==> src/rtl/mem_lsu.sv <==
// Load/store unit sitting behind ex: one memory request per instruction,
// req/gnt/rvalid bus with byte enables, load alignment and extension,
// single-cycle register writeback, misalignment and bus-timeout pulses.
module mem_lsu #(
  parameter int TIMEOUT_CYCLES = 16,
  parameter int TO_CNT_W       = 5
) (
  input  logic        clk,
  input  logic        rst,
  input  logic        req_valid_i,
  input  logic        req_we_i,
  input  logic [2:0]  req_funct3_i,
  input  logic [31:0] req_addr_i,
  input  logic [31:0] req_wdata_i,
  input  logic [4:0]  req_rd_i,
  output logic        bus_req_o,
  output logic        bus_we_o,
  output logic [31:0] bus_addr_o,
  output logic [31:0] bus_wdata_o,
  output logic [3:0]  bus_be_o,
  input  logic        bus_gnt_i,
  input  logic        bus_rvalid_i,
  input  logic [31:0] bus_rdata_i,
  output logic        stall_o,
  output logic        reg_we_o,
  output logic [4:0]  reg_waddr_o,
  output logic [31:0] reg_wdata_o,
  output logic        misalign_o,
  output logic        bus_err_o
);

  typedef enum logic [1:0] {IDLE, REQ, RESP, WB} state_t;

  state_t              state_q, state_d;
  logic [TO_CNT_W-1:0] cnt_q;
  logic                we_q;
  logic [2:0]          funct3_q;
  logic [31:0]         addr_q;
  logic [31:0]         wdata_q;
  logic [3:0]          be_q;
  logic [4:0]          rd_q;
  logic [31:0]         ldata_q;
  logic                misalign_q;
  logic                bus_err_q;

  logic                legal, aligned, accept, expire;
  logic                cap_req, cap_rdata, cnt_clr, cnt_inc, mis_d, err_d;
  logic [3:0]          be_n;
  logic [31:0]         wdata_n;

  // Select the addressed lane and sign/zero-extend it according to the load type.
  function automatic logic [31:0] load_extend(input logic [2:0] f3,
                                              input logic [1:0] off,
                                              input logic [31:0] rdata);
    logic [31:0]        lane;
    logic signed [7:0]  b;
    logic signed [15:0] h;
    lane = rdata >> {off, 3'b000};
    b    = lane[7:0];
    h    = lane[15:0];
    case (f3)
      3'b000:  return {{24{b[7]}}, b};
      3'b001:  return {{16{h[15]}}, h};
      3'b100:  return {24'b0, lane[7:0]};
      3'b101:  return {16'b0, lane[15:0]};
      default: return lane;
    endcase
  endfunction

  // Decode legality, alignment, byte enables and replicated store lanes of the incoming request.
  always_comb begin
    legal   = 1'b0;
    aligned = 1'b1;
    be_n    = 4'b1111;
    wdata_n = req_wdata_i;
    if (req_we_i) begin
      legal = (req_funct3_i[2] == 1'b0) && (req_funct3_i[1:0] != 2'b11);
    end else begin
      legal = (req_funct3_i[1:0] != 2'b11) && (req_funct3_i != 3'b110);
    end
    case (req_funct3_i[1:0])
      2'b01:   aligned = (req_addr_i[0] == 1'b0);
      2'b10:   aligned = (req_addr_i[1:0] == 2'b00);
      default: aligned = 1'b1;
    endcase
    if (req_we_i) begin
      case (req_funct3_i[1:0])
        2'b00: begin
          be_n    = 4'b0001 << req_addr_i[1:0];
          wdata_n = {4{req_wdata_i[7:0]}};
        end
        2'b01: begin
          be_n    = req_addr_i[1] ? 4'b1100 : 4'b0011;
          wdata_n = {2{req_wdata_i[15:0]}};
        end
        default: begin
          be_n    = 4'b1111;
          wdata_n = req_wdata_i;
        end
      endcase
    end
  end

  assign accept = (state_q == IDLE) && req_valid_i && legal && aligned;
  assign expire = (TIMEOUT_CYCLES != 0) && (cnt_q == TO_CNT_W'(TIMEOUT_CYCLES - 1));

  // Next-state logic and per-cycle control strobes of the transfer FSM.
  always_comb begin
    state_d   = state_q;
    cap_req   = 1'b0;
    cap_rdata = 1'b0;
    cnt_clr   = 1'b0;
    cnt_inc   = 1'b0;
    mis_d     = 1'b0;
    err_d     = 1'b0;
    case (state_q)
      IDLE: begin
        if (req_valid_i) begin
          if (legal && aligned) begin
            state_d = REQ;
            cap_req = 1'b1;
            cnt_clr = 1'b1;
          end else begin
            mis_d = 1'b1;
          end
        end
      end
      REQ: begin
        if (bus_gnt_i) begin
          if (we_q) begin
            state_d = IDLE;
          end else if (bus_rvalid_i) begin
            state_d   = WB;
            cap_rdata = 1'b1;
          end else begin
            state_d = RESP;
            cnt_clr = 1'b1;
          end
        end else if (expire) begin
          state_d = IDLE;
          err_d   = 1'b1;
        end else begin
          cnt_inc = 1'b1;
        end
      end
      RESP: begin
        if (bus_rvalid_i) begin
          state_d   = WB;
          cap_rdata = 1'b1;
        end else if (expire) begin
          state_d = IDLE;
          err_d   = 1'b1;
        end else begin
          cnt_inc = 1'b1;
        end
      end
      WB:      state_d = IDLE;
      default: state_d = IDLE;
    endcase
  end

  // State, timeout counter, pulses and captured request/response registers.
  always_ff @(posedge clk) begin
    if (rst) begin
      state_q    <= IDLE;
      cnt_q      <= '0;
      misalign_q <= 1'b0;
      bus_err_q  <= 1'b0;
      we_q       <= 1'b0;
      funct3_q   <= '0;
      addr_q     <= '0;
      wdata_q    <= '0;
      be_q       <= '0;
      rd_q       <= '0;
      ldata_q    <= '0;
    end else begin
      state_q    <= state_d;
      misalign_q <= mis_d;
      bus_err_q  <= err_d;
      if (cnt_clr) begin
        cnt_q <= '0;
      end else if (cnt_inc) begin
        cnt_q <= cnt_q + TO_CNT_W'(1);
      end
      if (cap_req) begin
        we_q     <= req_we_i;
        funct3_q <= req_funct3_i;
        addr_q   <= req_addr_i;
        wdata_q  <= wdata_n;
        be_q     <= be_n;
        rd_q     <= req_rd_i;
      end
      if (cap_rdata) begin
        ldata_q <= load_extend(funct3_q, addr_q[1:0], bus_rdata_i);
      end
    end
  end

  assign bus_req_o   = (state_q == REQ);
  assign bus_we_o    = we_q;
  assign bus_addr_o  = {addr_q[31:2], 2'b00};
  assign bus_wdata_o = wdata_q;
  assign bus_be_o    = be_q;
  assign stall_o     = accept || (state_q == REQ) || (state_q == RESP);
  assign reg_we_o    = (state_q == WB) && (rd_q != 5'd0);
  assign reg_waddr_o = rd_q;
  assign reg_wdata_o = ldata_q;
  assign misalign_o  = misalign_q;
  assign bus_err_o   = bus_err_q;

endmodule

==> config.mk <==
export PLATFORM = asap7
export DESIGN_NAME = mem_lsu
export DESIGN_NICKNAME = d
export VERILOG_FILES = /design/src/rtl/mem_lsu.sv
export SDC_FILE = /design/constraint.sdc
export NUM_CORES = 1
export LEC_CHECK = 0
export BUFFER_PORTS_ARGS = -buffer_cell BUFx4_ASAP7_75t_R
export CAP_MARGIN = 20
export CORE_MARGIN = 3
export CORE_UTILIZATION = 25
export CORNER = TC
export CTS_CLUSTER_SIZE = 24
export DETAILED_ROUTE_END_ITERATION = 6
export PLACE_DENSITY = 0.55
export REMOVE_ABC_BUFFERS = 1
export SETUP_SLACK_MARGIN = 15.0
export SYNTH_ARGS = -nofsm -noshare
export SYNTH_HDL_FRONTEND = slang
export SYNTH_SLANG_ARGS = --single-unit
==> constraint.sdc <==
# times in ps, capacitances in fF
create_clock -name clk -period 359 [get_ports clk]
set_input_delay 17.95 -clock clk [delete_from_list [all_inputs] [get_ports clk]]
set_output_delay 17.95 -clock clk [all_outputs]
set_load 0.5 [all_outputs]
==> out/results.txt, run 1 <==
Top FF cell, synth: DFFHQNx1
Slowest stage delay, CP: 79 ps
Detailed Place HPWL: 2210 um
Synthesized instance count: 745
Via density: 6.26
M2 wire length: 1120 um
Worst slew margin: 0.573
Worst Hold Class: input pin to flip-flop
Initial drt markers: 149
DRC viols: 0
Fin crit period: 300 ps
CP arrival: 370 ps
H-tree depth: 4
Crit path max fanout: 24
Fin Setup TNS: 0 ps
Initial Util: 0.256
Die Wd: 24.8 um
Final WL: 2970 um
Fin. max-slew vios: 0
Port Buf Inserts: 218
TritonCTS Buffers: 17
Core Footprint: 344 um^2
Non-Filler Instances: 1209
Layout Skew: 5.91 ps
Total GRT Usage: 0.0576
Largest net degree at the start of global routing: 66
Delay-heaviest family, CP: compound AO/OA/AOI/OAI gates
Seq/Total Area, Yosys: 0.390
CTS Hold Bufs: 136
# IOs: 221
Area of the die: 614 um^2
Post_cts resized: 0
RSZ-0062 raised after global routing: no
# fillers: 1629
Max cap viols: 0
Critical path type: flip-flop to flip-flop
Avg Cell Area, Syn: 0.118 um^2
Setup repair bufs after CTS: 0
Chip Height: 24.8 um
CP cell instances: INVx1, AND2x2, OAI21x1, BUFx6f, AO21x1, OA211x2
Placed cells: 1036
Vias in the first global route: 7193
Worst slew pin tran: 137 ps
First drt pass iteration count: 4
First-pass GRT wire length: 4330 um
Yosys top cell by area: DFFHQNx1
Critical path's slowest cell: DFFHQNx1
Ys async rst share: 0
Drt wl/cell: 2.46 um
Area Growth Syn to Fin: 44.8%
Area contributors post-synth: DFFHQNx1 39%, OA211x2 13%, INVx1 6.8%
CP required: 429 ps
Total power: 1300 uW
CTS Buffer Depth: 2
Final hold violation count: 0
WL M3: 1110 um
Yosys warns: 1
CP Launch Type: flip-flop
CP Capture Type: flip-flop
Top cells by count, synth: 138 x INVx1, 118 x DFFHQNx1, 102 x OA211x2, 68 x BUFx2, 57 x OR2x2
CTS tree: built
Worst VDD drop: 3870 uV
Routed M4 length: 526 um
Number of synthesized register bits: 118
Total congestion overflow: 0
Post-synthesis cell area: 88.2 um^2
Fraction of layout cells with a size suffix above 1: 0.588
Clock Latency Late Sink: 85 ps
Final number of setup-violating endpoints: 0
Vias after detailed routing: 7568
Yosys top cell area share: 0.390
Status: finished clean
Antenna viol nets, final: 0
Root buffer cell: BUFx4
Clock-pin slew on the worst setup and hold paths: 16 ps
Period utilisation layout: 0.836
Max Fclk: 3.33 GHz
CTS sink cnt: 118
Static Leak: 0.131 uW
Rows: 68
Yosys cell types: 28
Count leader, synth: INVx1
PD cells: 10200 nW/um^2
# diodes: 0
# nets final: 1170
Buf/Inv on CP: 2
Multi-input combinational cell area: 41.5 um^2
Sequential cell area: 34.4 um^2
Gpl congestion: 0.545
==> cell type report <==
| type | count | share of cell area |
|---|---|---|
| Clock inverter | 2 | 0.00137 |
| Inverter | 140 | 0.0483 |
| Timing Repair Buffer | 374 | 0.268 |
| Tie cell | 2 | 0.000685 |
| Sequential cell | 118 | 0.270 |
| Multi-Input combinational cell | 407 | 0.325 |
| Clock buffer | 30 | 0.0564 |
| Tap cell | 136 | 0.0311 |
==> per-stage QoR <==
stage | hold slack [ps] | cell area (um^2) | setup slack [ps] | util
6_report | 5.75 | 128 | 58.9 | 0.371
4_1_cts | 0.964 | 127 | 59.0 | 0.370
3_5_place_dp | 52.4 | 110 | 58.8 | 0.320
2_1_floorplan | 13.6 | 82.1 | -151 | -
5_1_grt | 0.293 | 128 | 44.7 | 0.371
3_3_place_gp | 51.9 | 110 | 63.5 | 0.320
==> worst paths after layout <==
check / end / slack, ps / start / depth (start not counted)
setup / recovery: reg_wdata_o[29] / 59 / state_q[1] / 6
hold / removal: state_q[0] / 6 / bus_gnt_i / 5
setup reg to reg: reg_wdata_o[29] / 59 / state_q[1] / 6
hold reg to reg: bus_be_o[2] / 59 / bus_be_o[2] / 1
==> worst min-delay path, cell delays in order <==
cell and delay [ps]:
BUFx2 14, BUFx4 23, OA21x2 22, OAI21x1 8, AND2x2 18
==> power breakdown <==
group          internal (uW)  switching [uW]  total (uW)
registers                426            11.1         437
clock network            429             180         610
logic                    155            99.6         255
==> layout by cell type (no fill, tap or decap) <==
cell type | Yosys | layout
BUFx4 | 0 | 219
BUFx2 | 68 | 142
INVx1 | 138 | 137
DFFHQNx1 | 118 | 118
OA211x2 | 102 | 102
OR2x2 | 57 | 57
AO21x1 | 53 | 53
NAND2x1 | 41 | 41
AND2x2 | 40 | 40
OA21x2 | 22 | 22
BUFx10 | 0 | 21
OAI21x1 | 19 | 19
OR3x1 | 15 | 15
AND3x1 | 15 | 15
NOR2x1 | 11 | 11
BUFx3 | 8 | 9
AOI221x1 | 8 | 8
AO22x1 | 7 | 7
BUFx24 | 0 | 6
BUFx6f | 3 | 6
AND4x1 | 5 | 5
INVx2 | 2 | 3
AOI211x1 | 3 | 3
AOI21x1 | 3 | 3
TIELOx1 | 1 | 2
AO221x1 | 1 | 1
OR4x1 | 1 | 1
AND5x1 | 1 | 1
AO211x2 | 1 | 1
AO32x1 | 1 | 1
NOR3x1 | 1 | 1
INVx5 | 0 | 1
INVx3 | 0 | 1
BUFx4f | 0 | 1
==> registers in the layout (all words and copies together), names as in the netlist <==
name and flops:
addr_q 32, bus_wdata_o 32, reg_wdata_o 32, cnt_q 5, reg_waddr_o 5, bus_be_o 4, funct3_q 3, state_q 2
bus_err_o 1, bus_we_o 1, misalign_o 1
==> metal layers <==
layer / global-route usage / vias up / share of wire
M5: 0.0280 / 2 / 0.071
M3: 0.0897 / 472 / 0.37
M6: 0 / 0 / 0.0010
M4: 0.0535 / 114 / 0.18
M2: 0.117 / 3927 / 0.38
M7: 0 / - / 0
M1: - / 3053 / -
==> cells by family (layout without fill, tap and decap cells) <==
logic type	Yosys count	in the layout	share of synthesized area
compound gates	220	220	0.283
buf+inv	219	546	0.139
flops	118	118	0.390
other cells	1	2	0.000496
simple gates	187	187	0.188
Note: power is estimated with default switching activity, not from simulation.
==> run 2, diff against run 1 <==
--- a/config.mk
+++ b/config.mk
@@ -5,6 +5,7 @@
 export SDC_FILE = /design/constraint.sdc
 export NUM_CORES = 1
 export LEC_CHECK = 0
+export ABC_AREA = 1
 export BUFFER_PORTS_ARGS = -buffer_cell BUFx4_ASAP7_75t_R
 export CAP_MARGIN = 20
 export CORE_MARGIN = 3
@@ -12,7 +13,7 @@
 export CORNER = TC
 export CTS_CLUSTER_SIZE = 24
 export DETAILED_ROUTE_END_ITERATION = 6
-export PLACE_DENSITY = 0.55
+export PLACE_DENSITY = 0.56
 export REMOVE_ABC_BUFFERS = 1
 export SETUP_SLACK_MARGIN = 15.0
 export SYNTH_ARGS = -nofsm -noshare
==> constraint.sdc (replaced) <==
# times in ps, capacitances in fF
create_clock -name clk -period 270 [get_ports clk]
set_input_delay 13.5 -clock clk [delete_from_list [all_inputs] [get_ports clk]]
set_output_delay 13.5 -clock clk [all_outputs]
set_load 0.5 [all_outputs]
==> run 2 against run 1 <==
Via count up 20%. Power up 30%. First-iteration DRC count is 30% lower. Routed wire length rose by 16%. Clock power fell by 7.9%. Global-route usage down 0.083 points. Die area increased by 16%. Critical path depth up 3. Highest routed layer is now M5. Fmax is 16% higher. Synthesized area rose by 22%. Critical path type unchanged. Largest power group is now registers.
==> out/results.txt, run 2 <==
Sw power: 489 uW (+68%)
First-pass GRT wire length: 4960 um (+15%)
Worst r2r dst: reg_wdata_o[30]
CP Launch Type: flip-flop
CP arrival: 329 ps (-41 ps)
Chip Height: 26.7 um (+7.9%)
Static Leak: 0.160 uW (+22%)
Routed M4 length: 517 um (-1.7%)
Antenna viol nets, final: 0 (unchanged)
# diodes: 0 (unchanged)
Total congestion overflow: 0 (unchanged)
Yosys top cell by area: DFFHQNx1
Top FF cell, synth: DFFHQNx1
Clock Latency Late Sink: 84 ps (about the same)
Worst slew margin: 0.547 (-0.0255)
Max Fclk: 3.86 GHz (+16%)
Fraction of layout cells with a size suffix above 1: 0.444 (-0.144)
CP required: 340 ps (-88 ps)
Net Sw Frac: 0.288 (+0.0646)
Clk pwr share: 0.331 (-0.137)
Multi-input combinational cell area: 59.4 um^2 (+43%)
First drt pass iteration count: 4 (unchanged)
RSZ-0062 raised after global routing: yes
Port Buf Inserts: 218 (unchanged)
Layout Utilization: 0.383 (+0.0121)
Top cells by count, synth: 193 x NOR2x1, 146 x INVx1, 128 x OAI21x1, 118 x DFFHQNx1, 92 x NAND2x1
Hold Path End: bus_be_o[2]
HP Start: req_addr_i[0]
DRC viols: 0 (unchanged)
Detailed Place HPWL: 2520 um (+14%)
Number of synthesized register bits: 118 (unchanged)
Area contributors post-synth: DFFHQNx1 32%, NOR2x1 16%, OAI21x1 14%
WL M3: 1440 um (+30%)
Synthesized instance count: 943 (+27%)
Critical path type: flip-flop to flip-flop
Max cap viols: 0 (unchanged)
Total GRT Usage: 0.0568 (-0.000828)
Hold Slack: 6.40 ps (+0.651 ps)
Internal reg-to-reg setup slack: 11 ps (-48 ps)
Seq pwr share: 0.352 (+0.016)
Most frequent cells in the layout: 264 x BUFx2, 218 x BUFx4, 181 x NOR2x1, 145 x INVx1, 128 x OAI21x1
Final WL: 3440 um (+16%)
Total power: 1700 uW (+30%)
Sequential cell area: 34.4 um^2 (about the same)
Final number of setup-violating endpoints: 0 (unchanged)
# IOs: 221 (unchanged)
Largest net degree at the start of global routing: 40 (-39%)
Ys async rst share: 0 (unchanged)
CTS tree: built
Drt wl/cell: 2.18 um (-11%)
Seq/Total Area, Yosys: 0.320 (-0.0700)
Hold depth: 6 (+1)
Clock-pin slew on the worst setup and hold paths: 14 ps (-2 ps)
TritonCTS Buffers: 17 (unchanged)
Avg Cell Area, Syn: 0.114 um^2 (-3.7%)
Count leader, synth: NOR2x1
Internal power: 1210 uW (+20%)
Yosys top cell area share: 0.320 (-0.0700)
Initial drt markers: 104 (-30%)
Fin. max-slew vios: 0 (unchanged)
Reg2Reg Depth: 9 (+3)
Area of the die: 714 um^2 (+16%)
M2 wire length: 1260 um (+12%)
Initial Util: 0.257 (+0.000265)
CTS sink cnt: 118 (unchanged)
Worst Hold Class: input pin to flip-flop
Yosys cell types: 25 (-11%)
PD cells: 10600 nW/um^2 (+3.8%)
Fin crit period: 259 ps (-41.3 ps)
H-tree depth: 4 (unchanged)
Die Wd: 26.7 um (+7.9%)
Period utilisation layout: 0.959 (+0.123)
Yosys warns: 1 (unchanged)
Final hold violation count: 0 (unchanged)
Layout Skew: 4.87 ps (-1.05 ps)
Root buffer cell: BUFx4
# fillers: 1968 (+21%)
# nets final: 1524 (+30%)
RR Startpoint: state_q[0]
Post-synthesis cell area: 107 um^2 (+22%)
Worst VDD drop: 3180 uV (-18%)
Combinational share of power: 0.317 (+0.121)
Worst slew pin tran: 145 ps (+8.16 ps)
Gpl congestion: 0.539 (-1.1%)
Area Growth Syn to Fin: 49.4%
Vias in the first global route: 8679 (+21%)
Core Footprint: 419 um^2 (+22%)
Status: finished clean
Vias after detailed routing: 9066 (+20%)
Crit path max fanout: 12 (-50%)
Top sig layer: M5
CP Capture Type: flip-flop
Rows: 75 (+10%)
Via density: 5.76 (-8.0%)
Most common cell after layout, fill and taps aside: BUFx2
CTS Buffer Depth: 2 (unchanged)
[run 2: cell types whose count changed in the layout (fill, tap and decap cells not counted), sizes merged, moves of 57 or more]
cell	delta
NOR2	+184
OA211	-102
OR2	-57
OAI21	+109
BUF	+167
[run 2: what timing repair did]
item                                   in CTS  in global routing
hold buffers                              247                 11
endpoints found under the hold margin     118                 11
gates resized for setup                     5                 46
setup endpoints to repair                   2                 77
pin swaps                                   2                 14
setup buffers                               8                 13
cloned                                      1                  5
[run 2: how the worst max path moves through the flow]
stage               startpoint              end  slack (ps)  cells past startpoint
finish              state_q[0]  reg_wdata_o[30]          11                      9
global route        state_q[1]  reg_wdata_o[24]          -1                      9
CTS                 state_q[1]          stall_o          10                      5
detailed placement   addr_q[0]  reg_wdata_o[24]          16                      7
global placement    state_q[1]       addr_q[13]          18                      8
floorplan                  rst        bus_err_o        -409                      3
[run 2: kinds of logic after synthesis]
logic type	count (synthesis)	synth area share
and+or+nand+nor	346	0.297
AOI/OAI and AO/OA	232	0.242
other	1	0.000407
DFF	118	0.320
xor gates and xnor gates	3	0.00448
buffers and inverters	243	0.135
[run 2: metal layers]
layer | vias to the layer above | GRT usage
M1 | 3805 | -
M5 | 0 | 0.0251
M2 | 4703 | 0.114
M3 | 450 | 0.0978
M6 | 0 | 0
M7 | - | 0
M4 | 108 | 0.0445
[run 2: final cells by class]
cell class                      instances  area share
Clock inverter                          1    0.000454
Timing Repair Buffer                  542       0.315
Tap cell                              150      0.0273
Inverter                              152      0.0425
Multi-Input combinational cell        581       0.370
Sequential cell                       118       0.215
Tie cell                                2    0.000545
Clock buffer                           29      0.0300
[run 2: through the flow]
step | cells | setup WS [ps] | TNS, ps | instance area, um^2
2_1_floorplan | 853 | -409 | -40349 | 99.7
3_3_place_gp | 1260 | 18.4 | 0 | 131
3_5_place_dp | 1260 | 16.3 | 0 | 131
4_1_cts | 1546 | 10.3 | 0 | 155
5_1_grt | 1575 | -1.06 | -2.35 | 160
6_report | 1575 | 11.2 | 0 | 160
[run 2: worst max-delay path: stages (launching register included)]
cell and delay, ps:
DFFHQNx1 65, BUFx3 28, INVx3 10, BUFx6f 17
NAND2x2 10, NOR2x1 13, OAI21x1 21, AOI21x1 24
BUFx10 35, AOI21x1 15
[run 2: power by group through the flow]
stage                     clock (uW)  combinational [uW]  sequential [uW]
after floorplan                    0                 274              617
after CTS                        575                 512              597
after global routing             594                 569              598
after global placement             0                 436              613
final                            562                 538              597
after detailed placement           0                 437              613
==> run 3, diff against run 2 <==
--- a/config.mk
+++ b/config.mk
@@ -5,7 +5,6 @@
 export SDC_FILE = /design/constraint.sdc
 export NUM_CORES = 1
 export LEC_CHECK = 0
-export ABC_AREA = 1
 export BUFFER_PORTS_ARGS = -buffer_cell BUFx4_ASAP7_75t_R
 export CAP_MARGIN = 20
 export CORE_MARGIN = 3
@@ -13,9 +12,10 @@
 export CORNER = TC
 export CTS_CLUSTER_SIZE = 24
 export DETAILED_ROUTE_END_ITERATION = 6
-export PLACE_DENSITY = 0.56
+export PLACE_DENSITY = 0.57
 export REMOVE_ABC_BUFFERS = 1
 export SETUP_SLACK_MARGIN = 15.0
 export SYNTH_ARGS = -nofsm -noshare
 export SYNTH_HDL_FRONTEND = slang
 export SYNTH_SLANG_ARGS = --single-unit
+export TNS_END_PERCENT = 5
==> run 3 against run 2 <==
Fmax down 2.1%. Routed wire length fell by 9.9%. Via count down 12%. First-iteration DRC count up 56%. Largest power group is now the clock network.
==> out/results.txt, run 3 (synthesis results as in run 1) <==
Gpl congestion: 0.554 (+2.7%)
Total GRT Usage: 0.0599 (+0.00312)
Clock Latency Late Sink: 85 ps (about the same)
Max Fclk: 3.78 GHz (-2.1%)
WL M3: 1260 um (-12%)
PD cells: 12600 nW/um^2 (+19%)
Via density: 6.18 (+7.4%)
First-pass GRT wire length: 4530 um (-8.7%)
Drt wl/cell: 2.40 um (+10%)
Status: finished clean
Final WL: 3100 um (-9.9%)
Final instance area: 134 um^2 (-16%)
CP arrival: 341 ps (+12 ps)
Layout Utilization: 0.389 (+0.00632)
Fin crit period: 264 ps (+5.53 ps)
Fraction of layout cells with a size suffix above 1: 0.619 (+0.175)
Final number of setup-violating endpoints: 0 (unchanged)
Routed M4 length: 535 um (+3.5%)
TritonCTS Buffers: 17 (unchanged)
CTS sink cnt: 118 (unchanged)
Period utilisation layout: 0.979 (+0.0205)
Non-Filler Instances: 1290 (-18%)
Placed cell areas: 112 um^2 (-15%)
CP Launch Type: flip-flop
Worst Hold Class: input pin to flip-flop
Initial Util: 0.256 (-0.000265)
Layout Skew: 5.73 ps (+0.864 ps)
Initial drt markers: 162 (+56%)
Most frequent cells in the layout: 218 x BUFx4, 202 x BUFx2, 136 x INVx1, 117 x DFFHQNx1, 102 x OA211x2
Total congestion overflow: 0 (unchanged)
Placed cells: 1053 (-16%)
Max cap viols: 0 (unchanged)
Vias in the first global route: 7691 (-11%)
Root buffer cell: BUFx4
Area of the die: 614 um^2 (-14%)
Clock-pin slew on the worst setup and hold paths: 15 ps (about the same)
Core Footprint: 344 um^2 (-18%)
RSZ-0062 raised after global routing: yes
Critical path type: flip-flop to flip-flop
CP required: 346 ps (+6 ps)
Static Leak: 0.139 uW (-13%)
# IOs: 221 (unchanged)
CP Capture Type: flip-flop
Port Buf Inserts: 218 (unchanged)
Worst slew margin: 0.699 (+0.152)
Most common cell after layout, fill and taps aside: BUFx4
Worst VDD drop: 6220 uV (+95%)
Crit path max fanout: 24 (+12)
CTS tree: built
Fin. max-slew vios: 0 (unchanged)
Slowest stage delay, CP: 72 ps (+7 ps)
# nets final: 1252 (-18%)
CP cell instances: INVx2, AND4x1, OAI21x1, BUFx6f, AO21x1, OA211x2
Largest net degree at the start of global routing: 46 (+15%)
Detailed Place HPWL: 2250 um (-11%)
First drt pass iteration count: 4 (unchanged)
CTS Buffer Depth: 2 (unchanged)
H-tree depth: 4 (unchanged)
Area Growth Syn to Fin: 52.0%
Fin Setup TNS: 0 ps (unchanged)
M2 wire length: 1140 um (-9.2%)
Hold depth: 5 (-1)
Antenna viol nets, final: 0 (unchanged)
Critical path's slowest cell: DFFHQNx2
Worst slew pin tran: 96.4 ps (-48.6 ps)
# fillers: 1597 (-19%)
Vias after detailed routing: 7972 (-12%)
Total power: 1690 uW (-0.31%)
Final hold violation count: 0 (unchanged)
DRC viols: 0 (unchanged)
Die Wd: 24.8 um (-7.3%)
# diodes: 0 (unchanged)
Rows: 68 (-9.3%)
Reg2Reg Depth: 6 (-3)
Chip Height: 24.8 um (-7.3%)
[run 3: cell types whose count changed in the layout (fill, tap and decap cells not counted), moves of 14 or more]
cell and change:
NAND2x1 -48, AOI21x1 -55, OA211x2 +102, AO21x1 +18
BUFx2 -62, NOR2x1 -170, OAI21x1 -109, OR3x1 +15
NOR3x1 -16, NOR2x2 -14, AND2x2 +20, OR2x2 +57
[run 3: path summary, 6_finish.rpt]
| path | startpoint | end | slack [ps] |
|---|---|---|---|
| worst max-delay path | state_q[0] | reg_wdata_o[21] | 6 |
| worst min-delay path | bus_rdata_i[16] | reg_wdata_o[8] | 5 |
| worst max register to register | state_q[0] | reg_wdata_o[21] | 6 |
| worst min register to register | bus_be_o[1] | bus_be_o[1] | 59 |
[run 3: worst max-delay path, delay by kind of cell (launching register included)]
| family | cells | cell delay (ps) |
|---|---|---|
| DFF | 1 | 72 |
| and+or+nand+nor | 1 | 38 |
| buffers and inverters | 2 | 50 |
| AOI/OAI and AO/OA | 3 | 88 |
[run 3: cell type report]
cell class | instances | area (um^2) | share of cell area
well taps | 136 | 3.97 | 0.0296
clock inverters | 5 | 0.394 | 0.00294
tie cells | 2 | 0.0875 | 0.000653
clock buffers | 26 | 6.28 | 0.0469
inverters | 140 | 6.18 | 0.0461
multi-input cells | 407 | 41.5 | 0.310
repair buffers | 456 | 41.1 | 0.307
flip-flops and latches | 118 | 34.4 | 0.257
[run 3: metal layers]
metal | vias up | share of wire | track usage
M1 | 3216 | - | -
M2 | 4167 | 0.37 | 0.119
M3 | 480 | 0.41 | 0.102
M4 | 109 | 0.17 | 0.0528
M5 | 0 | 0.051 | 0.0235
M6 | 0 | 0 | 0
M7 | - | 0 | 0
[run 3: timing repair]
item | in CTS | in global routing
gates resized for setup | 4 | 8
setup endpoints to repair | 40 | 81
gates cloned | 1 | 0
setup buffers | 3 | 0
pin swaps | 2 | 31
endpoints found under the hold margin | 99 | 12
hold buffers | 190 | 12
[run 3: per-stage QoR]
step	setup WS [ps]	hold slack [ps]
2_1_floorplan	-235	9.19
3_3_place_gp	12.5	46.8
3_5_place_dp	9.27	47.2
4_1_cts	5.98	0.254
5_1_grt	-3.27	0.573
6_report	5.64	4.67
[run 3: power by group]
part	total, uW	internal (uW)	leakage, uW	switching, uW
Clock	742	504	0.0101	239
Sequential	580	566	0.0263	14.0
Combinational	370	228	0.103	142
